[src/rtl/ps2_pkg.sv]
// Purpose: shared constants and types for the PS/2 key controller.
// Latency: n/a (declarations only).
// Backpressure: n/a.
package ps2_pkg;

    // Scan-code prefix bytes
    localparam logic [7:0] PS2_EXT = 8'hE0;
    localparam logic [7:0] PS2_BRK = 8'hF0;

    // Pop sequencer states
    typedef enum logic [1:0] {
        IDLE = 2'd0,
        POP  = 2'd1,
        GAP  = 2'd2
    } pop_state_e;

    // Prefix bytes only modify context and never produce an event
    function automatic logic is_prefix(input logic [7:0] b);
        return (b == PS2_EXT) || (b == PS2_BRK);
    endfunction

endpackage

[src/rtl/ps2_key_ctrl_if.sv]
// Purpose: bundles the keyboard-FIFO side and the key-event side of the controller.
// Latency: n/a (wiring only).
// Backpressure: ev_valid/ev_ack handshake; kb_nextdata_n pops the FIFO.
interface ps2_key_ctrl_if #(
    parameter int CNT_W = 8
);
    // FIFO side
    logic [7:0]       kb_data;
    logic             kb_ready;
    logic             kb_overflow;
    logic             kb_nextdata_n;
    // Event side
    logic             ev_valid;
    logic             ev_ack;
    logic [7:0]       ev_code;
    logic             ev_ext;
    logic             ev_release;
    // Status
    logic             key_down;
    logic [8:0]       held_code;
    logic [CNT_W-1:0] press_cnt;
    logic             ovf_sticky;
    logic             ovf_clr;

    // Controller view
    modport master (
        input  kb_data, kb_ready, kb_overflow, ev_ack, ovf_clr,
        output kb_nextdata_n, ev_valid, ev_code, ev_ext, ev_release,
               key_down, held_code, press_cnt, ovf_sticky
    );

    // Environment view (FIFO + consumer)
    modport slave (
        output kb_data, kb_ready, kb_overflow, ev_ack, ovf_clr,
        input  kb_nextdata_n, ev_valid, ev_code, ev_ext, ev_release,
               key_down, held_code, press_cnt, ovf_sticky
    );

endinterface

[src/rtl/ps2_scan_parser.sv]
// Purpose: turns a strobed stream of raw scan bytes into make/break events and held-key state.
// Latency: event registers update on the edge that ends the byte strobe cycle.
// Backpressure: ev_valid holds until ev_ack; caller must not strobe while an event is unaccepted.
module ps2_scan_parser
    import ps2_pkg::*;
#(
    parameter int CNT_W = 8
) (
    input  logic             clk,
    input  logic             rst,
    input  logic             byte_stb,
    input  logic [7:0]       byte_dat,
    input  logic             ev_ack,
    input  logic             kb_overflow,
    input  logic             ovf_clr,
    output logic             ev_valid,
    output logic [7:0]       ev_code,
    output logic             ev_ext,
    output logic             ev_release,
    output logic             key_down,
    output logic [8:0]       held_code,
    output logic [CNT_W-1:0] press_cnt,
    output logic             ovf_sticky
);

    logic             ext_q, ext_d;
    logic             brk_q, brk_d;
    logic             ev_valid_q, ev_valid_d;
    logic [7:0]       ev_code_q, ev_code_d;
    logic             ev_ext_q, ev_ext_d;
    logic             ev_rel_q, ev_rel_d;
    logic             key_down_q, key_down_d;
    logic [8:0]       held_q, held_d;
    logic [CNT_W-1:0] cnt_q, cnt_d;
    logic             ovf_q, ovf_d;
    logic [8:0]       key;

    assign key = {ext_q, byte_dat};

    // Prefix accumulation, event generation, held-key tracking and overflow flag
    always_comb begin
        ext_d      = ext_q;
        brk_d      = brk_q;
        ev_valid_d = ev_valid_q;
        ev_code_d  = ev_code_q;
        ev_ext_d   = ev_ext_q;
        ev_rel_d   = ev_rel_q;
        key_down_d = key_down_q;
        held_d     = held_q;
        cnt_d      = cnt_q;

        if (ev_valid_q && ev_ack) begin
            ev_valid_d = 1'b0;
        end

        if (byte_stb) begin
            if (!is_prefix(byte_dat)) begin
                ev_valid_d = 1'b1;
                ev_code_d  = byte_dat;
                ev_ext_d   = ext_q;
                ev_rel_d   = brk_q;
                ext_d      = 1'b0;
                brk_d      = 1'b0;
                if (brk_q) begin
                    // A break only releases the key we believe is held
                    if (held_q == key) begin
                        key_down_d = 1'b0;
                    end
                end else if (!(key_down_q && (held_q == key))) begin
                    // New make (not typematic repeat of the held key)
                    held_d     = key;
                    key_down_d = 1'b1;
                    cnt_d      = cnt_q + 1'b1;
                end
            end else if (byte_dat == PS2_EXT) begin
                ext_d = 1'b1;
            end else begin
                brk_d = 1'b1;
            end
        end

        // Bytes were lost, so any half-built prefix context is meaningless
        if (kb_overflow) begin
            ext_d = 1'b0;
            brk_d = 1'b0;
        end

        // Set dominates clear so an overflow is never missed
        if (kb_overflow) begin
            ovf_d = 1'b1;
        end else if (ovf_clr) begin
            ovf_d = 1'b0;
        end else begin
            ovf_d = ovf_q;
        end
    end

    // State registers
    always_ff @(posedge clk or posedge rst) begin
        if (rst) begin
            ext_q      <= 1'b0;
            brk_q      <= 1'b0;
            ev_valid_q <= 1'b0;
            ev_code_q  <= 8'h00;
            ev_ext_q   <= 1'b0;
            ev_rel_q   <= 1'b0;
            key_down_q <= 1'b0;
            held_q     <= 9'h000;
            cnt_q      <= '0;
            ovf_q      <= 1'b0;
        end else begin
            ext_q      <= ext_d;
            brk_q      <= brk_d;
            ev_valid_q <= ev_valid_d;
            ev_code_q  <= ev_code_d;
            ev_ext_q   <= ev_ext_d;
            ev_rel_q   <= ev_rel_d;
            key_down_q <= key_down_d;
            held_q     <= held_d;
            cnt_q      <= cnt_d;
            ovf_q      <= ovf_d;
        end
    end

    assign ev_valid   = ev_valid_q;
    assign ev_code    = ev_code_q;
    assign ev_ext     = ev_ext_q;
    assign ev_release = ev_rel_q;
    assign key_down   = key_down_q;
    assign held_code  = held_q;
    assign press_cnt  = cnt_q;
    assign ovf_sticky = ovf_q;

endmodule

[src/rtl/ps2_key_ctrl.sv]
// Purpose: pops the PS/2 scan-code FIFO and feeds bytes to the scan parser.
// Latency: kb_ready sampled at edge N, pop strobe low N..N+1, event valid after N+1; 1 byte per 2+GAP_CYC cycles.
// Backpressure: no pop starts while an event is valid and not being acked this cycle.
module ps2_key_ctrl
    import ps2_pkg::*;
#(
    parameter int CNT_W   = 8,
    parameter int GAP_CYC = 1
) (
    input  logic           clk,
    input  logic           rst,
    ps2_key_ctrl_if.master bus
);

    localparam int GAP_W = (GAP_CYC > 1) ? $clog2(GAP_CYC) : 1;

    pop_state_e       state_q, state_d;
    logic [7:0]       byte_q, byte_d;
    logic             nextdata_n_q, nextdata_n_d;
    logic [GAP_W-1:0] gap_cnt_q, gap_cnt_d;
    logic             ev_busy;
    logic             byte_stb;

    // An event still waiting for its ack blocks the next pop
    assign ev_busy  = bus.ev_valid && !bus.ev_ack;
    // The popped byte is handed to the parser for exactly the POP cycle
    assign byte_stb = (state_q == POP);

    // Pop sequencer next state: IDLE waits for data, POP strobes, GAP lets the FIFO settle
    always_comb begin
        state_d      = state_q;
        byte_d       = byte_q;
        nextdata_n_d = 1'b1;
        gap_cnt_d    = gap_cnt_q;
        case (state_q)
            IDLE: begin
                if (bus.kb_ready && !ev_busy) begin
                    state_d      = POP;
                    byte_d       = bus.kb_data;
                    nextdata_n_d = 1'b0;
                end
            end
            POP: begin
                state_d   = GAP;
                gap_cnt_d = GAP_W'(GAP_CYC - 1);
            end
            GAP: begin
                if (gap_cnt_q == '0) begin
                    state_d = IDLE;
                end else begin
                    gap_cnt_d = gap_cnt_q - GAP_W'(1);
                end
            end
            default: begin
                state_d = IDLE;
            end
        endcase
    end

    // Pop sequencer registers; reset releases the pop strobe immediately
    always_ff @(posedge clk or posedge rst) begin
        if (rst) begin
            state_q      <= IDLE;
            byte_q       <= 8'h00;
            nextdata_n_q <= 1'b1;
            gap_cnt_q    <= '0;
        end else begin
            state_q      <= state_d;
            byte_q       <= byte_d;
            nextdata_n_q <= nextdata_n_d;
            gap_cnt_q    <= gap_cnt_d;
        end
    end

    assign bus.kb_nextdata_n = nextdata_n_q;

    ps2_scan_parser #(
        .CNT_W (CNT_W)
    ) u_parser (
        .clk         (clk),
        .rst         (rst),
        .byte_stb    (byte_stb),
        .byte_dat    (byte_q),
        .ev_ack      (bus.ev_ack),
        .kb_overflow (bus.kb_overflow),
        .ovf_clr     (bus.ovf_clr),
        .ev_valid    (bus.ev_valid),
        .ev_code     (bus.ev_code),
        .ev_ext      (bus.ev_ext),
        .ev_release  (bus.ev_release),
        .key_down    (bus.key_down),
        .held_code   (bus.held_code),
        .press_cnt   (bus.press_cnt),
        .ovf_sticky  (bus.ovf_sticky)
    );

endmodule
[src/flat_wrapper.sv]
// flat-port wrapper written by rule: the top's interface ports become plain ports
module ps2_key_ctrl_flat import ps2_pkg::*;
#(
    parameter int CNT_W   = 8,
    parameter int GAP_CYC = 1
)
  (clk, rst, bus_kb_data, bus_kb_ready, bus_kb_overflow, bus_ev_ack, bus_ovf_clr, bus_kb_nextdata_n, bus_ev_valid, bus_ev_code, bus_ev_ext, bus_ev_release, bus_key_down, bus_held_code, bus_press_cnt, bus_ovf_sticky);
  ps2_key_ctrl_if #(.CNT_W(CNT_W)) bus_i ();
  input  logic clk;
  input  logic rst;
  input wire logic [$bits(bus_i.kb_data)-1:0] bus_kb_data;
  input wire logic [$bits(bus_i.kb_ready)-1:0] bus_kb_ready;
  input wire logic [$bits(bus_i.kb_overflow)-1:0] bus_kb_overflow;
  input wire logic [$bits(bus_i.ev_ack)-1:0] bus_ev_ack;
  input wire logic [$bits(bus_i.ovf_clr)-1:0] bus_ovf_clr;
  output wire logic [$bits(bus_i.kb_nextdata_n)-1:0] bus_kb_nextdata_n;
  output wire logic [$bits(bus_i.ev_valid)-1:0] bus_ev_valid;
  output wire logic [$bits(bus_i.ev_code)-1:0] bus_ev_code;
  output wire logic [$bits(bus_i.ev_ext)-1:0] bus_ev_ext;
  output wire logic [$bits(bus_i.ev_release)-1:0] bus_ev_release;
  output wire logic [$bits(bus_i.key_down)-1:0] bus_key_down;
  output wire logic [$bits(bus_i.held_code)-1:0] bus_held_code;
  output wire logic [$bits(bus_i.press_cnt)-1:0] bus_press_cnt;
  output wire logic [$bits(bus_i.ovf_sticky)-1:0] bus_ovf_sticky;
  assign bus_i.kb_data = bus_kb_data;
  assign bus_i.kb_ready = bus_kb_ready;
  assign bus_i.kb_overflow = bus_kb_overflow;
  assign bus_i.ev_ack = bus_ev_ack;
  assign bus_i.ovf_clr = bus_ovf_clr;
  assign bus_kb_nextdata_n = bus_i.kb_nextdata_n;
  assign bus_ev_valid = bus_i.ev_valid;
  assign bus_ev_code = bus_i.ev_code;
  assign bus_ev_ext = bus_i.ev_ext;
  assign bus_ev_release = bus_i.ev_release;
  assign bus_key_down = bus_i.key_down;
  assign bus_held_code = bus_i.held_code;
  assign bus_press_cnt = bus_i.press_cnt;
  assign bus_ovf_sticky = bus_i.ovf_sticky;
  ps2_key_ctrl #(.CNT_W(CNT_W), .GAP_CYC(GAP_CYC)) u_core (.clk(clk), .rst(rst), .bus(bus_i));
endmodule
[config.mk]
export PLATFORM = asap7
export DESIGN_NAME = ps2_key_ctrl_flat
export DESIGN_NICKNAME = d
export VERILOG_FILES = /design/src/rtl/ps2_pkg.sv /design/src/rtl/ps2_key_ctrl_if.sv /design/src/rtl/ps2_scan_parser.sv /design/src/rtl/ps2_key_ctrl.sv /design/src/flat_wrapper.sv
export SDC_FILE = /design/constraint.sdc
export NUM_CORES = 1
export LEC_CHECK = 0
export ABC_CLOCK_PERIOD_IN_PS = 670
export BUFFER_PORTS_ARGS = -buffer_cell BUFx4_ASAP7_75t_R
export CAP_MARGIN = 20
export CELL_PAD_IN_SITES_DETAIL_PLACEMENT = 0
export CELL_PAD_IN_SITES_GLOBAL_PLACEMENT = 1
export CORE_ASPECT_RATIO = 1.5
export CORE_UTILIZATION = 48
export CORNER = WC
export CTS_CLUSTER_SIZE = 24
export DETAILED_ROUTE_END_ITERATION = 10
export PLACE_DENSITY = 0.94
export SYNTH_ARGS = -nofsm -noshare
export SYNTH_HDL_FRONTEND = slang
export SYNTH_SLANG_ARGS = --single-unit
[constraint.sdc]
# times in ps, capacitances in fF
create_clock -name clk -period 670 [get_ports clk]
set_clock_uncertainty 5 [all_clocks]
set_input_delay 100.5 -clock clk [delete_from_list [all_inputs] [get_ports clk]]
set_output_delay 100.5 -clock clk [all_outputs]
set_load 0.5 [all_outputs]
[asap7_excerpts/config.mk]
# Excerpt of asap7/config.mk
# The design's config.mk overrides what is set with ?=.
export DONT_USE_CELLS          = *x1p*_ASAP7* *xp*_ASAP7*
export DONT_USE_CELLS          += SDF* ICG*
export MIN_ROUTING_LAYER       ?= M2
export MIN_CLK_ROUTING_LAYER   ?= M4
export MAX_ROUTING_LAYER       ?= M7
[asap7_excerpts/tech.lef]
# Excerpt of asap7/lef/asap7_tech_1x_201209.lef
LAYER M2
  TYPE ROUTING ;
  DIRECTION HORIZONTAL ;
  WIDTH 0.018 ;
  PITCH 0.045 0.036 ;
END M2
LAYER M3
  TYPE ROUTING ;
  DIRECTION VERTICAL ;
  PITCH 0.036 ;
  WIDTH 0.018 ;
END M3
LAYER M4
  TYPE ROUTING ;
  DIRECTION HORIZONTAL ;
  PITCH 0.048 ;
  WIDTH 0.024 ;
END M4
LAYER M5
  TYPE ROUTING ;
  DIRECTION VERTICAL ;
  PITCH 0.048 ;
  WIDTH 0.024 ;
END M5
LAYER M6
  TYPE ROUTING ;
  DIRECTION HORIZONTAL ;
  PITCH 0.064 ;
  WIDTH 0.032 ;
END M6
LAYER M7
  TYPE ROUTING ;
  DIRECTION VERTICAL ;
  PITCH 0.064 ;
  WIDTH 0.032 ;
  TYPE ROUTING ;
  DIRECTION VERTICAL ;
END M7
# Excerpt of asap7/lef/asap7sc7p5t_28_R_1x_220121a.lef
SITE asap7sc7p5t
  CLASS CORE ;
  SIZE 0.054 BY 0.270 ;
END asap7sc7p5t
[asap7_excerpts/setRC.tcl]
# Excerpt of asap7/setRC.tcl
# Resistance in kohm and capacitance in fF, per um of wire. Final timing uses extracted values instead.
set_layer_rc -layer M2 -resistance 4.62311E-02 -capacitance 1.84542E-01
set_layer_rc -layer M3 -resistance 3.63251E-02 -capacitance 1.53955E-01
set_layer_rc -layer M4 -resistance 2.03083E-02 -capacitance 1.89434E-01
set_layer_rc -layer M5 -resistance 1.93005E-02 -capacitance 1.71593E-01
set_layer_rc -layer M6 -resistance 1.18619E-02 -capacitance 1.76146E-01
set_layer_rc -layer M7 -resistance 1.25311E-02 -capacitance 1.47030E-01
set_wire_rc -signal -resistance 3.23151E-02 -capacitance 1.73323E-01
set_wire_rc -clock -resistance 5.13971E-02 -capacitance 1.44549E-01
[asap7_excerpts/cells.lib]
/* Parts of the Liberty data used for synthesis and timing (excerpt, values as in the source).
   Cells: for some kinds of gate, the type with the most total area after synthesis (run 1). It also
   covers part of the worst setup path after synthesis (run 1). Some of that path's arcs have their
   delay table, with only the index points near the path's slews and loads. Of an arc's conditions,
   only those that set its delay on the path are kept. The other tables are samples, cut to their
   first index points. Units and nominal conditions, the same in each file, are given once.
   Everything else is left out. */
/* asap7/lib/NLDM/asap7sc7p5t_AO_RVT_SS_nldm_211120.lib.gz */
library (asap7sc7p5t_AO_RVT_SS_nldm_211120) {
  delay_model : table_lookup;
  capacitive_load_unit (1,ff);
  leakage_power_unit : "1pW";
  time_unit : "1ps";
  voltage_unit : "1V";
  input_threshold_pct_fall : 50;
  input_threshold_pct_rise : 50;
  nom_temperature : 100;
  nom_voltage : 0.63;
  output_threshold_pct_fall : 50;
  output_threshold_pct_rise : 50;
  slew_lower_threshold_pct_fall : 10;
  slew_lower_threshold_pct_rise : 10;
  slew_upper_threshold_pct_fall : 90;
  slew_upper_threshold_pct_rise : 90;
  operating_conditions (PVT_0P63V_100C) {
    process : 1;
    temperature : 100;
    voltage : 0.63;
  }
  lu_table_template (delay_template_7x7_x1) {
    variable_1 : input_net_transition;
    variable_2 : total_output_net_capacitance;
  }
  cell (AO211x2_ASAP7_75t_R) {
    area : 0.23328;
    pin (Y) {
      direction : output;
      function : "(A1 * A2) + (B) + (C)";
      timing () {
        related_pin : "A1";
        timing_sense : positive_unate;
        timing_type : combinational;
        cell_rise (delay_template_7x7_x1) {
          index_1 ("10, 20, 40, 80");
          index_2 ("1.44, 2.88, 5.76, 11.52");
          values ( \
            "40.1729, 46.3533, 56.9173, 76.199", \
            "43.254, 49.429, 59.9883, 79.286", \
            "50.1375, 56.2058, 66.736, 86.0151", \
            "62.4049, 68.6283, 79.1893, 98.5245" \
          );
        }
      }
      timing () {
        related_pin : "C";
        timing_sense : positive_unate;
        timing_type : combinational;
        when : "(A1 * !A2 * !B)";
        cell_rise (delay_template_7x7_x1) {
          index_1 ("20, 40");
          index_2 ("2.88, 5.76");
          values ( \
            "41.2141, 51.2941", \
            "48.4014, 58.3731" \
          );
        }
      }
    }
    pin (A1) {
      direction : input;
      capacitance : 0.843544;
    }
    pin (A2) {
      direction : input;
      capacitance : 0.793978;
    }
    pin (B) {
      direction : input;
      capacitance : 0.768002;
    }
    pin (C) {
      direction : input;
      capacitance : 0.807729;
    }
  }
}
/* asap7/lib/NLDM/asap7sc7p5t_INVBUF_RVT_SS_nldm_220122.lib.gz */
library (asap7sc7p5t_INVBUF_RVT_SS_nldm_211120) {
  cell (INVx1_ASAP7_75t_R) {
    area : 0.04374;
    leakage_power () {
      value : 707.158;
    }
    pin (Y) {
      direction : output;
      function : "!A";
    }
    pin (A) {
      direction : input;
      capacitance : 0.578766;
    }
  }
}
/* asap7/lib/NLDM/asap7sc7p5t_OA_RVT_SS_nldm_211120.lib.gz */
library (asap7sc7p5t_OA_RVT_SS_nldm_211120) {
  power_lut_template (power_template_7x7_x1) {
    variable_1 : input_transition_time;
    variable_2 : total_output_net_capacitance;
  }
  cell (OA21x2_ASAP7_75t_R) {
    area : 0.10206;
    leakage_power () {
      value : 2495.68;
    }
    pin (Y) {
      direction : output;
      function : "(A1 * B) + (A2 * B)";
      internal_power () {
        related_pin : "B";
        when : "(!A1 * A2)";
        rise_power (power_template_7x7_x1) {
          index_1 ("5, 10, 20");
          index_2 ("1.44, 2.88");
          values ( \
            "0.137654, 0.143701", \
            "0.135728, 0.141562", \
            "0.132475, 0.137758" \
          );
        }
      }
    }
    pin (A1) {
      direction : input;
      capacitance : 0.513005;
    }
    pin (A2) {
      direction : input;
      capacitance : 0.542924;
    }
    pin (B) {
      direction : input;
      capacitance : 0.531608;
    }
  }
}
/* asap7/lib/NLDM/asap7sc7p5t_SEQ_RVT_SS_nldm_220123.lib */
library (asap7sc7p5t_SEQ_RVT_SS_nldm_220123) {
  lu_table_template (delay_template_7x7) {
    variable_1 : input_net_transition;
    variable_2 : total_output_net_capacitance;
  }
  power_lut_template (passive_power_template_7x1) {
    variable_1 : input_transition_time;
  }
  cell (DFFASRHQNx1_ASAP7_75t_R) {
    area : 0.37908;
    leakage_power () {
      value : 4004.39;
    }
    pin (QN) {
      direction : output;
      function : "IQN";
      timing () {
        related_pin : "CLK";
        timing_sense : non_unate;
        timing_type : rising_edge;
        cell_rise (delay_template_7x7) {
          index_1 ("5, 10, 20");
          index_2 ("2.88, 5.76");
          values ( \
            "97.0244, 119.339", \
            "98.8772, 121.191", \
            "102.605, 124.919" \
          );
        }
      }
    }
    pin (CLK) {
      direction : input;
      capacitance : 0.433982;
      internal_power () {
        when : "(!D * !RESETN * !SETN * !QN)";
        rise_power (passive_power_template_7x1) {
          index_1 ("5, 10, 20");
          values ( \
            "0.212268, 0.210696, 0.208206" \
          );
        }
      }
    }
    pin (D) {
      direction : input;
      capacitance : 0.527811;
    }
    pin (RESETN) {
      direction : input;
      capacitance : 0.704025;
    }
    pin (SETN) {
      direction : input;
      capacitance : 1.02641;
    }
    ff (IQN,IQNN) {
      clear : "!SETN";
      clocked_on : "CLK";
      next_state : "!D";
      preset : "!RESETN";
    }
  }
}
/* asap7/lib/NLDM/asap7sc7p5t_SIMPLE_RVT_SS_nldm_211120.lib.gz */
library (asap7sc7p5t_SIMPLE_RVT_SS_nldm_211120) {
  lu_table_template (delay_template_7x7_x1) {
    variable_1 : input_net_transition;
    variable_2 : total_output_net_capacitance;
  }
  cell (AND4x2_ASAP7_75t_R) {
    area : 0.11664;
    pin (Y) {
      direction : output;
      function : "(A * B * C * D)";
      timing () {
        related_pin : "A";
        timing_sense : positive_unate;
        timing_type : combinational;
        cell_rise (delay_template_7x7_x1) {
          index_1 ("20, 40, 80");
          index_2 ("1.44, 2.88");
          values ( \
            "51.4875, 58.9017", \
            "57.2098, 64.5856", \
            "68.5383, 75.9417" \
          );
        }
      }
    }
    pin (A) {
      direction : input;
      capacitance : 0.551918;
    }
    pin (B) {
      direction : input;
      capacitance : 0.510145;
    }
    pin (C) {
      direction : input;
      capacitance : 0.506516;
    }
    pin (D) {
      direction : input;
      capacitance : 0.524189;
    }
  }
  cell (NAND2x1_ASAP7_75t_R) {
    area : 0.08748;
    leakage_power () {
      value : 1019.9;
    }
    pin (Y) {
      direction : output;
      function : "(!A) + (!B)";
    }
    pin (A) {
      direction : input;
      capacitance : 0.924899;
    }
    pin (B) {
      direction : input;
      capacitance : 0.924444;
    }
  }
  cell (OR3x1_ASAP7_75t_R) {
    area : 0.08748;
    pin (Y) {
      direction : output;
      function : "(A) + (B) + (C)";
      timing () {
        related_pin : "C";
        timing_sense : positive_unate;
        timing_type : combinational;
        cell_rise (delay_template_7x7_x1) {
          index_1 ("40, 80");
          index_2 ("1.44, 2.88");
          values ( \
            "36.9696, 46.4907", \
            "45.4454, 54.9813" \
          );
        }
      }
    }
    pin (A) {
      direction : input;
      capacitance : 0.549179;
    }
    pin (B) {
      direction : input;
      capacitance : 0.510903;
    }
    pin (C) {
      direction : input;
      capacitance : 0.511424;
    }
  }
  cell (XNOR2x1_ASAP7_75t_R) {
    area : 0.17496;
    leakage_power () {
      value : 3323.63;
    }
    pin (Y) {
      direction : output;
      function : "(A * B) + (!A * !B)";
      timing () {
        related_pin : "B";
        timing_sense : positive_unate;
        timing_type : combinational;
        when : "A";
        cell_rise (delay_template_7x7_x1) {
          index_1 ("20, 40");
          index_2 ("0.72, 1.44");
          values ( \
            "31.7014, 34.9456", \
            "36.5161, 39.725" \
          );
        }
      }
    }
    pin (A) {
      direction : input;
      capacitance : 1.3931;
    }
    pin (B) {
      direction : input;
      capacitance : 1.40192;
    }
  }
}
* Cells and area after synthesis (run 1), for the excerpt's cell types
Instances and area:
- DFFASRHQNx1 | count 43, area 16.300 um^2
- OA21x2 | count 25, area 2.552 um^2
- XNOR2x1 | count 13, area 2.274 um^2
- INVx1 | count 46, area 2.012 um^2
- NAND2x1 | count 16, area 1.400 um^2
- AO211x2 | count 2, area 0.467 um^2
- OR3x1 | count 5, area 0.437 um^2
- AND4x2 | count 1, area 0.117 um^2
- other types (20) | count 44, area 4.651 um^2
- total | count 195, area 30.210 um^2

* Slew, load and delay along the worst setup path after synthesis (run 1)
Ideal clock, no wire load.
Launch: kind reg2reg, clock arrival at the launching flip-flop 0.0 ps
Arc by arc:
- DFFASRHQNx1 | pins CLK to QN, edges rise to rise, slew at the input 0.0 ps, fanout 4, load 3.45 fF, arc delay 99.6 ps, output arrival 99.6 ps
- AND4x2 | pins A to Y, edges rise to rise, slew at the input 69.9 ps, fanout 2, load 1.59 fF, arc delay 66.4 ps, output arrival 166.0 ps
- AO211x2 | pins A1 to Y, edges rise to rise, slew at the input 28.3 ps, fanout 6, load 3.90 fF, arc delay 56.0 ps, output arrival 222.0 ps
- AO211x2 | pins C to Y, edges rise to rise, slew at the input 37.7 ps, fanout 8, load 5.37 fF, arc delay 56.2 ps, output arrival 278.2 ps
- OR3x1 | pins C to Y, edges rise to rise, slew at the input 47.4 ps, fanout 2, load 2.31 fF, arc delay 44.3 ps, output arrival 322.5 ps
- XNOR2x1 | pins B to Y, edges rise to rise, slew at the input 38.3 ps, fanout 1, load 0.53 fF, arc delay 35.3 ps, output arrival 357.8 ps
At the end point: arrival time 357.8 ps, required time 627.7 ps, slack 269.9 ps

==> qor.txt, run 1 <==
status - complete, no violations
final hold violations - 0
# setup viols final - 0
CP max stage cell - DFFASRHQNx1
Worst-Margin Slew - 184.2 ps
CTS Buffer Depth - 2
Post-Route Setup TNS - 0 ps
htree depth - 2
most common cell type on the critical path - AO211x2
syn avg cell area - 0.1549 um^2
final worst path period share - 75.41%
Final min period - 505.2 ps
fin. max-slew vios - 0
area delta synth->final - 28.96%
Critical path origin - u_core.byte_q[0]$_DFFE_PP0P_
final core occ - 64.15%
Ant. Diodes - 0
share of cells above drive strength 1 - 32.63%
worst hold path type - input port to register
gr ovfl total - 0
Top Layer Used - M5
Setup CP Type - register to register
Synth Warn # - 1
max cap viols - 0
first-iteration detailed-routing DRC count - 24
M2 wire length - 159 um
post-synthesis sequential area ratio - 53.96%
area leader, netlist - DFFASRHQNx1
vias in the first global route - 1868
Cell Area, Synth - 30.21 um^2
WL M3 - 262 um
RePlAce Congestion - 0.5194
fmax - 1.979 GHz
IO Port Bufs - 44
ys flop type - DFFASRHQNx1
data arrival time of the worst path - 551 ps
Starting Density - 49.75%
Vias/cell - 5.355
vias - 1901
DRC Markers - 0
worst r2r src - u_core.byte_q[0]$_DFFE_PP0P_
Global Route Usage Sum - 6.742%
maximum VDD drop - 1.899 mV
CORE AREA - 60.73 um^2
Hold Path Origin - bus_ovf_clr
first-pass GRT wire length - 840 um
Synth Register Bits - 43
clock latency on the worst-skew pair - 80 ps
final instance area - 38.96 um^2
hpwl dp - 399 um
Die Y - 11.72 um
crit-path cells - AND4x2 > AO211x2 > AO211x2 > OR5x1 > XNOR2x1
relative slew slack - 42.43%
Worst-path clk slew - 56 ps
CTS root buffer - BUFx2
CTS Sinks - 43
Post-CTS Setup Bufs - 0
antenna-violating nets left - 0
Cells on Worst Hold Path - 2
CTS tree - done
critical path startpoint category - register
M4 wire length - 41 um
CTS buffer count - 5
DRT Wirelength - 495 um
PostCTS Resize Cnt - 0
Layout Nets - 298
die area - 99.32 um^2
First-pass DRT Iterations - 3
LEAKAGE - 0.3535 uW
share of the synthesized area in the top cell type - 53.96%
Worst Reg-to-Reg Cells - 5
hold_buf cts - 0
RSZ-0062 raised after global routing - no
cell count after synthesis - 195
number of library cell types mapped by synthesis - 28
top post-synthesis cells by area - DFFASRHQNx1 54%, OA21x2 8.4%, XNOR2x1 7.5%, INVx1 6.7%, NAND2x1 4.6%
WL per Instance - 1.394 um
Die Wd - 8.477 um
critical path peak fanout - 26
Crit. End Element - register
largest stage delay on the critical path - 120 ps
Pwr per Cell Area - 7143 nW/um^2
pin count of the biggest net entering global routing - 29
DP Area - 38.17 um^2
Rows - 35
CP Data Required Time - 716 ps
Async SR Flop Fraction - 100.0%
Boundary Pins - 45
stage by stage:
stage / cells / hold WS (ps) / total power, uW / setup WS, ps
final: 355 / 24.53 / 278.3 / 164.8
after global placement: 347 / 76.87 / 247.3 / 180.5
after CTS: 355 / 22.68 / 280.5 / 163.3
after detailed placement: 347 / 77.49 / 249.0 / 172.7
after floorplan: 237 / 74.48 / 209.8 / 269.9
after global routing: 355 / 18.35 / 290.2 / 151.1
synthesized netlist by cell type, types with 2 or more instances:
| cell type | count |
|---|---|
| XNOR2x1 | 13 |
| OA21x2 | 25 |
| NAND2x1 | 16 |
| AND2x2 | 2 |
| AO211x2 | 2 |
| OR4x1 | 3 |
| OR3x1 | 5 |
| XNOR2x2 | 2 |
| INVx1 | 46 |
| AND2x4 | 2 |
| AO21x1 | 10 |
| AND3x1 | 3 |
| AND5x1 | 3 |
| BUFx2 | 4 |
| OAI21x1 | 4 |
| DFFASRHQNx1 | 43 |
worst max-delay path, delay by kind of cell, from the launching register on:
family | cells | cell delay (ps)
compound gates | 2 | 171
xor+xnor | 1 | 34
flops | 1 | 120
simple gates | 2 | 143
cell usage in the layout (no fill, tap or decap):
| cell | Yosys | layout |
|---|---|---|
| TIEHIx1 | 1 | 43 |
| OA21x2 | 25 | 25 |
| NAND2x1 | 16 | 16 |
| AO32x1 | 1 | 1 |
| AND4x2 | 1 | 1 |
| AO21x1 | 10 | 10 |
| BUFx2 | 4 | 9 |
| DFFASRHQNx1 | 43 | 43 |
| OR2x2 | 1 | 1 |
| OA211x2 | 1 | 1 |
| AND2x4 | 2 | 2 |
| AND5x1 | 3 | 3 |
| OR5x1 | 1 | 1 |
| AO211x2 | 2 | 2 |
| NAND2x2 | 1 | 1 |
| AOI211x1 | 1 | 1 |
| OR4x1 | 3 | 3 |
| AND2x2 | 2 | 2 |
| BUFx4 | 0 | 44 |
| INVx2 | 0 | 1 |
| XNOR2x2 | 2 | 2 |
| INVx1 | 46 | 45 |
| OAI21x1 | 4 | 4 |
| BUFx8 | 0 | 2 |
| AND3x1 | 3 | 3 |
| NOR3x1 | 1 | 1 |
| OR3x1 | 5 | 5 |
| XNOR2x1 | 13 | 13 |
final cells by class:
type,instances,area (um^2)
Clock buffer,8,0.7873
Fill cell,323,21.77
Inverter,46,2.027
Multi-Input combinational cell,98,11.21
Sequential cell,43,16.30
Tap cell,70,2.041
Tie cell,43,1.881
Timing Repair Buffer,47,4.709
path summary, 6_finish.rpt:
path                            slack [ps]                                  endpoint
max in group asynchronous              447  u_core.u_parser.held_code[5]$_DFFE_PP0P_
worst min-delay path                    25    u_core.u_parser.ovf_sticky$_DFFE_PP0P_
min in group asynchronous               60    u_core.u_parser.ev_code[3]$_DFFE_PP0P_
worst min register to register          75    u_core.u_parser.ovf_sticky$_DFFE_PP0P_
worst max-delay path                   165  u_core.u_parser.press_cnt[7]$_DFFE_PP0P_
worst max register to register         165  u_core.u_parser.press_cnt[7]$_DFFE_PP0P_
report_power, final:
| group | leakage [uW] | total (uW) | internal, uW | switching (uW) |
|---|---|---|---|---|
| Combinational | 0.233 | 128 | 78.0 | 49.5 |
| Sequential | 0.108 | 118 | 93.6 | 24.2 |
| Clock | 0.0123 | 32.7 | 14.9 | 17.7 |
| Total | 0.353 | 278 | 187 | 91.4 |
cell families after synthesis:
group / Yosys count / synth area share, %
xor gates and xnor gates: 15 / 8.591
and+or+nand+nor: 39 / 12.74
AOI/OAI and AO/OA: 44 / 15.78
other: 1 / 0.1448
buffers and inverters: 53 / 8.784
DFF: 43 / 53.96
flip-flops by register name (all words and copies together) (netlist names), 2 cells and up:
name and count:
u_core.u_parser.held_code 9, u_core.state_q 2, u_core.u_parser.press_cnt 8, u_core.byte_q 8, u_core.u_parser.ev_code 8
metal layers:
| layer | track usage, % | vias to the layer above |
|---|---|---|
| M7 | 0 | - |
| M3 | 14.05 | 96 |
| M4 | 2.251 | 29 |
| M1 | - | 725 |
| M6 | 0 | 0 |
| M5 | 3.553 | 0 |
| M2 | 13.29 | 1051 |
No activity file was read; power rests on OpenSTA's default activity.
==> run 2: changes to the inputs <==
--- a/config.mk
+++ b/config.mk
@@ -5,17 +5,17 @@
 export SDC_FILE = /design/constraint.sdc
 export NUM_CORES = 1
 export LEC_CHECK = 0
-export ABC_CLOCK_PERIOD_IN_PS = 670
+export ABC_CLOCK_PERIOD_IN_PS = 500
 export BUFFER_PORTS_ARGS = -buffer_cell BUFx4_ASAP7_75t_R
 export CAP_MARGIN = 20
 export CELL_PAD_IN_SITES_DETAIL_PLACEMENT = 0
 export CELL_PAD_IN_SITES_GLOBAL_PLACEMENT = 1
 export CORE_ASPECT_RATIO = 1.5
-export CORE_UTILIZATION = 48
+export CORE_UTILIZATION = 45
 export CORNER = WC
 export CTS_CLUSTER_SIZE = 24
 export DETAILED_ROUTE_END_ITERATION = 10
-export PLACE_DENSITY = 0.94
+export PLACE_DENSITY = 0.89
 export SYNTH_ARGS = -nofsm -noshare
 export SYNTH_HDL_FRONTEND = slang
 export SYNTH_SLANG_ARGS = --single-unit
==> constraint.sdc (replaced) <==
# times in ps, capacitances in fF
create_clock -name clk -period 500 [get_ports clk]
set_clock_uncertainty 5 [all_clocks]
set_input_delay 75 -clock clk [delete_from_list [all_inputs] [get_ports clk]]
set_output_delay 75 -clock clk [all_outputs]
set_load 0.5 [all_outputs]
==> run 2 against run 1 <==
Against the previous run:
- worst setup slack got worse by 130 ps
- largest power group unchanged
- critical path depth unchanged
- combinational power increased by 36%
- core utilization decreased by 3.2 points
- global-route usage decreased by 0.45 points
==> qor.txt, run 2 (synthesized netlist as in run 1, its figures left out) <==
LEAKAGE - 0.3601 uW (was 0.3535 uW)
critical path startpoint category - register (unchanged)
antenna-violating nets left - 0 (unchanged)
max cap viols - 0 (unchanged)
final hold violations - 0 (unchanged)
Setup CP Type - register to register (unchanged)
Global Route Usage Sum - 6.296% (was 6.742%)
worst hold path type - input port to register (unchanged)
gr ovfl total - 0 (unchanged)
Layout Nets - 302 (was 298)
DP Cell Count - 352 (was 347)
final worst path period share - 93.26% (was 75.41%)
Post-Route Setup TNS - 0 ps (unchanged)
final instance area - 39.37 um^2 (was 38.96 um^2)
commonest non-fill, non-tap cells in the layout - 45 x INVx1, 44 x BUFx4, 43 x DFFASRHQNx1, 43 x TIEHIx1, 25 x OA21x2 (unchanged)
final core occ - 60.98% (was 64.15%)
area delta synth->final - 30.31% (was 28.96%)
Final min period - 466.3 ps (was 505.2 ps)
max reg flops - 9 (unchanged)
hpwl dp - 408.8 um (was 399 um)
Pwr per Cell Area - 9560 nW/um^2 (was 7143 nW/um^2)
First-pass DRT Iterations - 2 (was 3)
pin count of the biggest net entering global routing - 24 (was 29)
Rows - 36 (was 35)
Vias/cell - 5.294 (was 5.355)
RePlAce Congestion - 0.5255 (was 0.5194)
CORE AREA - 64.56 um^2 (was 60.73 um^2)
Die Wd - 8.689 um (was 8.477 um)
share of cells above drive strength 1 - 33.56% (was 32.63%)
first-iteration detailed-routing DRC count - 29 (was 24)
Non-Filler Instances - 361 (was 355)
CP Data Required Time - 550 ps (was 716 ps)
CTS Buffer Depth - 2 (unchanged)
htree depth - 2 (unchanged)
PostCTS Resize Cnt - 0 (unchanged)
DP Area - 38.48 um^2 (was 38.17 um^2)
vias - 1911 (was 1901)
status - complete, no violations (unchanged)
data arrival time of the worst path - 516 ps (was 551 ps)
DRC Markers - 0 (unchanged)
maximum VDD drop - 1.754 mV (was 1.899 mV)
CTS tree - done (unchanged)
fin. max-slew vios - 0 (unchanged)
Starting Density - 46.79% (was 49.75%)
WL per Instance - 1.388 um (was 1.394 um)
critical path peak fanout - 18 (was 26)
commonest non-fill, non-tap cell in the layout - INVx1 (unchanged)
vias in the first global route - 1986 (was 1868)
Post-CTS Setup Bufs - 0 (unchanged)
Ant. Diodes - 0 (unchanged)
RSZ-0062 raised after global routing - no (unchanged)
hold_buf cts - 1 (was 0)
Placement Setup Slack - 42.51 ps (was 172.7 ps)
clock latency on the worst-skew pair - 81 ps (was 80 ps)
Worst-Margin Slew - 159.8 ps (was 184.2 ps)
IO Port Bufs - 44 (unchanged)
final worst slack - 33.69 ps (was 164.8 ps)
Boundary Pins - 45 (unchanged)
Die Y - 12.03 um (was 11.72 um)
first-pass GRT wire length - 858 um (was 840 um)
CTS Sinks - 43 (unchanged)
die area - 104.6 um^2 (was 99.32 um^2)
# setup viols final - 0 (unchanged)
Worst-path clk slew - 58 ps (was 56 ps)
DRT Wirelength - 501 um (was 495 um)
fmax - 2.145 GHz (was 1.979 GHz)
relative slew slack - 50.07% (was 42.43%)
Crit. End Element - register (unchanged)
CTS root buffer - BUFx2 (unchanged)
CTS buffer count - 5 (unchanged)
run 2: worst paths after layout:
kind | startpoint | to | slack [ps] | depth (start not counted)
min | bus_ovf_clr | u_core.u_parser.ovf_sticky$_DFFE_PP0P_ | 20 | 3
max | u_core.byte_q[1]$_DFFE_PP0P_ | u_core.u_parser.held_code[7]$_DFFE_PP0P_ | 34 | 5
min in group asynchronous | rst | u_core.u_parser.press_cnt[2]$_DFFE_PP0P_ | 27 | 2
max reg2reg | u_core.byte_q[1]$_DFFE_PP0P_ | u_core.u_parser.held_code[7]$_DFFE_PP0P_ | 34 | 5
max in group asynchronous | rst | u_core.u_parser.ovf_sticky$_DFFE_PP0P_ | 320 | 3
min reg2reg | u_core.u_parser.ovf_sticky$_DFFE_PP0P_ | u_core.u_parser.ovf_sticky$_DFFE_PP0P_ | 78 | 1
run 2: metal layers:
layer	routed length, um	vias to the layer above	global-route usage [%]
M7	0	-	0
M6	0	0	0
M5	24	0	2.575
M4	39	28	2.265
M3	278	98	14.28
M2	158	1055	11.46
M1	-	730	-
run 2: area by class of cell:
class | instances | area, um^2
inverters | 46 | 2.027
clock inverters | 1 | 0.07290
clock buffers | 7 | 0.7436
fillers | 346 | 25.19
multi-input cells | 98 | 11.21
tie cells | 43 | 1.881
repair buffers | 51 | 5.030
flip-flops and latches | 43 | 16.30
well taps | 72 | 2.100
run 2: report_power, final:
group | switching (uW) | internal [uW]
Sequential | 31.9 | 125
Combinational | 67.5 | 106
Clock | 24.7 | 20.5
Total | 124 | 252
run 2: stage by stage:
stage               hold WS [ps]  total power [uW]
global route               12.63             392.2
detailed placement         81.06             335.5
finish                     19.57             376.3
floorplan                  62.52             281.0
CTS                        18.31             379.4
global placement           77.74             333.4
run 2: worst max-delay path, stage by stage (launching register included):
cell and delay [ps]:
DFFASRHQNx1 122, AND4x2 69, AO211x2 61, AO211x2 64
BUFx3 70, OA21x2 48
==> run 3: changes to the inputs <==
--- a/config.mk
+++ b/config.mk
@@ -13,6 +13,7 @@
 export CORE_ASPECT_RATIO = 1.5
 export CORE_UTILIZATION = 45
 export CORNER = WC
+export CTS_BUF_LIST = BUFx16f_ASAP7_75t_R
 export CTS_CLUSTER_SIZE = 24
 export DETAILED_ROUTE_END_ITERATION = 10
 export PLACE_DENSITY = 0.89
==> run 3 against run 2 <==
Against the previous run:
- core utilization up 1.4 points
- cell count shrank 0.28%
- combinational power barely moved
- routed wire length up 1.6%
- critical path depth unchanged
- first-iteration DRC count grew 10%
- critical endpoint unchanged
- largest cell class unchanged
==> qor.txt, run 3 (synthesized netlist as in run 1, its figures left out) <==
status - complete, no violations (unchanged)
htree depth - 2 (unchanged)
Post-CTS Setup Bufs - 0 (unchanged)
DRT Wirelength - 509 um (was 501 um)
hold_buf cts - 0 (was 1)
gr ovfl total - 0 (unchanged)
CP Data Required Time - 518 ps (was 550 ps)
Layout fillers - 350 (was 346)
Logic pwr share - 41.5% (was 46.2%)
PostCTS Resize Cnt - 0 (unchanged)
Sequential Power Share - 38.0% (was 41.8%)
DP Cell Count - 352 (unchanged)
Final min period - 464.0 ps (was 466.3 ps)
Ant. Diodes - 0 (unchanged)
critical path peak fanout - 18 (unchanged)
Setup CP Type - register to register (unchanged)
worst hold path type - input port to register (unchanged)
CTS tree - done (unchanged)
Design Power - 418.4 uW (was 376.3 uW)
max reg flops - 9 (unchanged)
fin. max-slew vios - 0 (unchanged)
Non-Filler Instances - 360 (was 361)
CTS Buffer Depth - 2 (unchanged)
CTS Sinks - 43 (unchanged)
LEAKAGE - 0.3837 uW (was 0.3601 uW)
max cap viols - 0 (unchanged)
vias - 1906 (was 1911)
CORE AREA - 64.56 um^2 (unchanged)
final worst path period share - 92.80% (was 93.26%)
Layout Nets - 301 (was 302)
Worst-Margin Slew - 159.1 ps (was 159.8 ps)
commonest non-fill, non-tap cells in the layout - 45 x INVx1, 44 x BUFx4, 43 x DFFASRHQNx1, 43 x TIEHIx1, 25 x OA21x2 (unchanged)
M2 wire length - 159 um (was 158 um)
WL M3 - 285 um (was 278 um)
first-iteration detailed-routing DRC count - 32 (was 29)
area delta synth->final - 33.30% (was 30.31%)
pin count of the biggest net entering global routing - 24 (unchanged)
Worst-path clk slew - 15 ps (was 58 ps)
First-pass DRT Iterations - 3 (was 2)
data arrival time of the worst path - 482 ps (was 516 ps)
vias in the first global route - 1983 (was 1986)
Crit. End Element - register (unchanged)
RSZ-0062 raised after global routing - no (unchanged)
internal power - 288.0 uW (was 251.9 uW)
maximum VDD drop - 3.020 mV (was 1.754 mV)
RePlAce Congestion - 0.5255 (unchanged)
Worst Reg-to-Reg Cells - 5 (unchanged)
DRC Markers - 0 (unchanged)
worst r2r dst - u_core.u_parser.held_code[7]$_DFFE_PP0P_ (unchanged)
R2R Setup Slk - 36 ps (was 34 ps)
Vias/cell - 5.294 (about the same)
CTS buffer count - 5 (unchanged)
relative slew slack - 50.27% (was 50.07%)
Hold Path Origin - bus_ovf_clr (unchanged)
WL per Instance - 1.414 um (was 1.388 um)
Global Route Usage Sum - 6.357% (was 6.296%)
clock share of power - 20.5% (was 12.0%)
Rows - 36 (unchanged)
hpwl dp - 408.8 um (unchanged)
Pwr per Cell Area - 10390 nW/um^2 (was 9560 nW/um^2)
# setup viols final - 0 (unchanged)
IO Port Bufs - 44 (unchanged)
Placement Setup Slack - 42.51 ps (unchanged)
Starting Density - 46.79% (unchanged)
final worst slack - 35.99 ps (was 33.69 ps)
fmax - 2.155 GHz (was 2.145 GHz)
switching portion of total power - 31.07% (was 32.96%)
clock latency on the worst-skew pair - 56 ps (was 81 ps)
die area - 104.6 um^2 (unchanged)
Sw Pwr - 130.0 uW (was 124.0 uW)
Boundary Pins - 45 (unchanged)
first-pass GRT wire length - 857 um (was 858 um)
Post-Route Setup TNS - 0 ps (unchanged)
worst r2r src - u_core.byte_q[1]$_DFFE_PP0P_ (unchanged)
M4 wire length - 40 um (was 39 um)
final hold violations - 0 (unchanged)
Cells on Worst Hold Path - 2 (was 3)
commonest non-fill, non-tap cell in the layout - INVx1 (unchanged)
critical path startpoint category - register (unchanged)
Die Wd - 8.689 um (unchanged)
share of cells above drive strength 1 - 33.33% (was 33.56%)
Die Y - 12.03 um (unchanged)
CTS root buffer - BUFx16f (was BUFx2)
Hold Path End - u_core.u_parser.ovf_sticky$_DFFE_PP0P_ (unchanged)
antenna-violating nets left - 0 (unchanged)
==> run 3: cell count changes in the layout (fill, tap and decap cells not counted) <==
cell,delta
BUFx8,-1
BUFx10,-1
BUFx2,-6
BUFx16f,+5
INVx2,+2
==> run 3: routing by layer <==
metal / up-vias / global-route usage (%) / share of wire (%)
M1: 729 / - / -
M2: 1052 / 11.53 / 31
M3: 95 / 14.34 / 56
M4: 30 / 2.304 / 7.9
M5: 0 / 2.734 / 4.7
M6: 0 / 0 / 0
M7: - / 0 / 0
==> run 3: area by class of cell <==
class                           instances  area (um^2)  area share (%)
Clock buffer                            5        1.604           3.983
Clock inverter                          3       0.1895          0.4707
Inverter                               46        2.027           5.033
Multi-Input combinational cell         98        11.21           27.84
Sequential cell                        43        16.30           40.48
Tap cell                               72        2.100           5.214
Tie cell                               43        1.881           4.671
Timing Repair Buffer                   50        4.957           12.31
==> run 3: worst max-delay path by stage <==
stage	endpoint	from	cells after the start
2_1_floorplan	u_core.u_parser.press_cnt[2]$_DFFE_PP0P_	u_core.byte_q[0]$_DFFE_PP0P_	5
3_3_place_gp	u_core.u_parser.held_code[4]$_DFFE_PP0P_	u_core.byte_q[0]$_DFFE_PP0P_	5
3_5_place_dp	u_core.u_parser.held_code[7]$_DFFE_PP0P_	u_core.byte_q[1]$_DFFE_PP0P_	5
4_1_cts	u_core.u_parser.held_code[5]$_DFFE_PP0P_	u_core.byte_q[1]$_DFFE_PP0P_	5
5_1_grt	u_core.u_parser.held_code[7]$_DFFE_PP0P_	u_core.byte_q[1]$_DFFE_PP0P_	5
6_report	u_core.u_parser.held_code[7]$_DFFE_PP0P_	u_core.byte_q[1]$_DFFE_PP0P_	5
==> run 3: power groups by stage <==
stage	sequential [uW]	clock, uW	combinational (uW)
after floorplan	157	0	124
after global placement	160	0	173
after detailed placement	160	0	175
after CTS	159	86.3	176
after global routing	162	89.2	183
final	159	85.6	174
==> run 3: worst max-delay path, stage by stage (launching register included) <==
cell         delay (ps)
DFFASRHQNx1         110
AND4x2               69
AO211x2              61
AO211x2              65
BUFx3                70
OA21x2               48
==> run 3: stage by stage <==
stage	hold slack [ps]	cell area, um^2	utilization, %
after global routing	34.00	40.27	62.38
after CTS	34.37	40.27	62.38
after detailed placement	81.06	38.48	59.60
after global placement	77.74	38.48	59.60
after floorplan	62.52	32.05	-
final	35.47	40.27	62.38
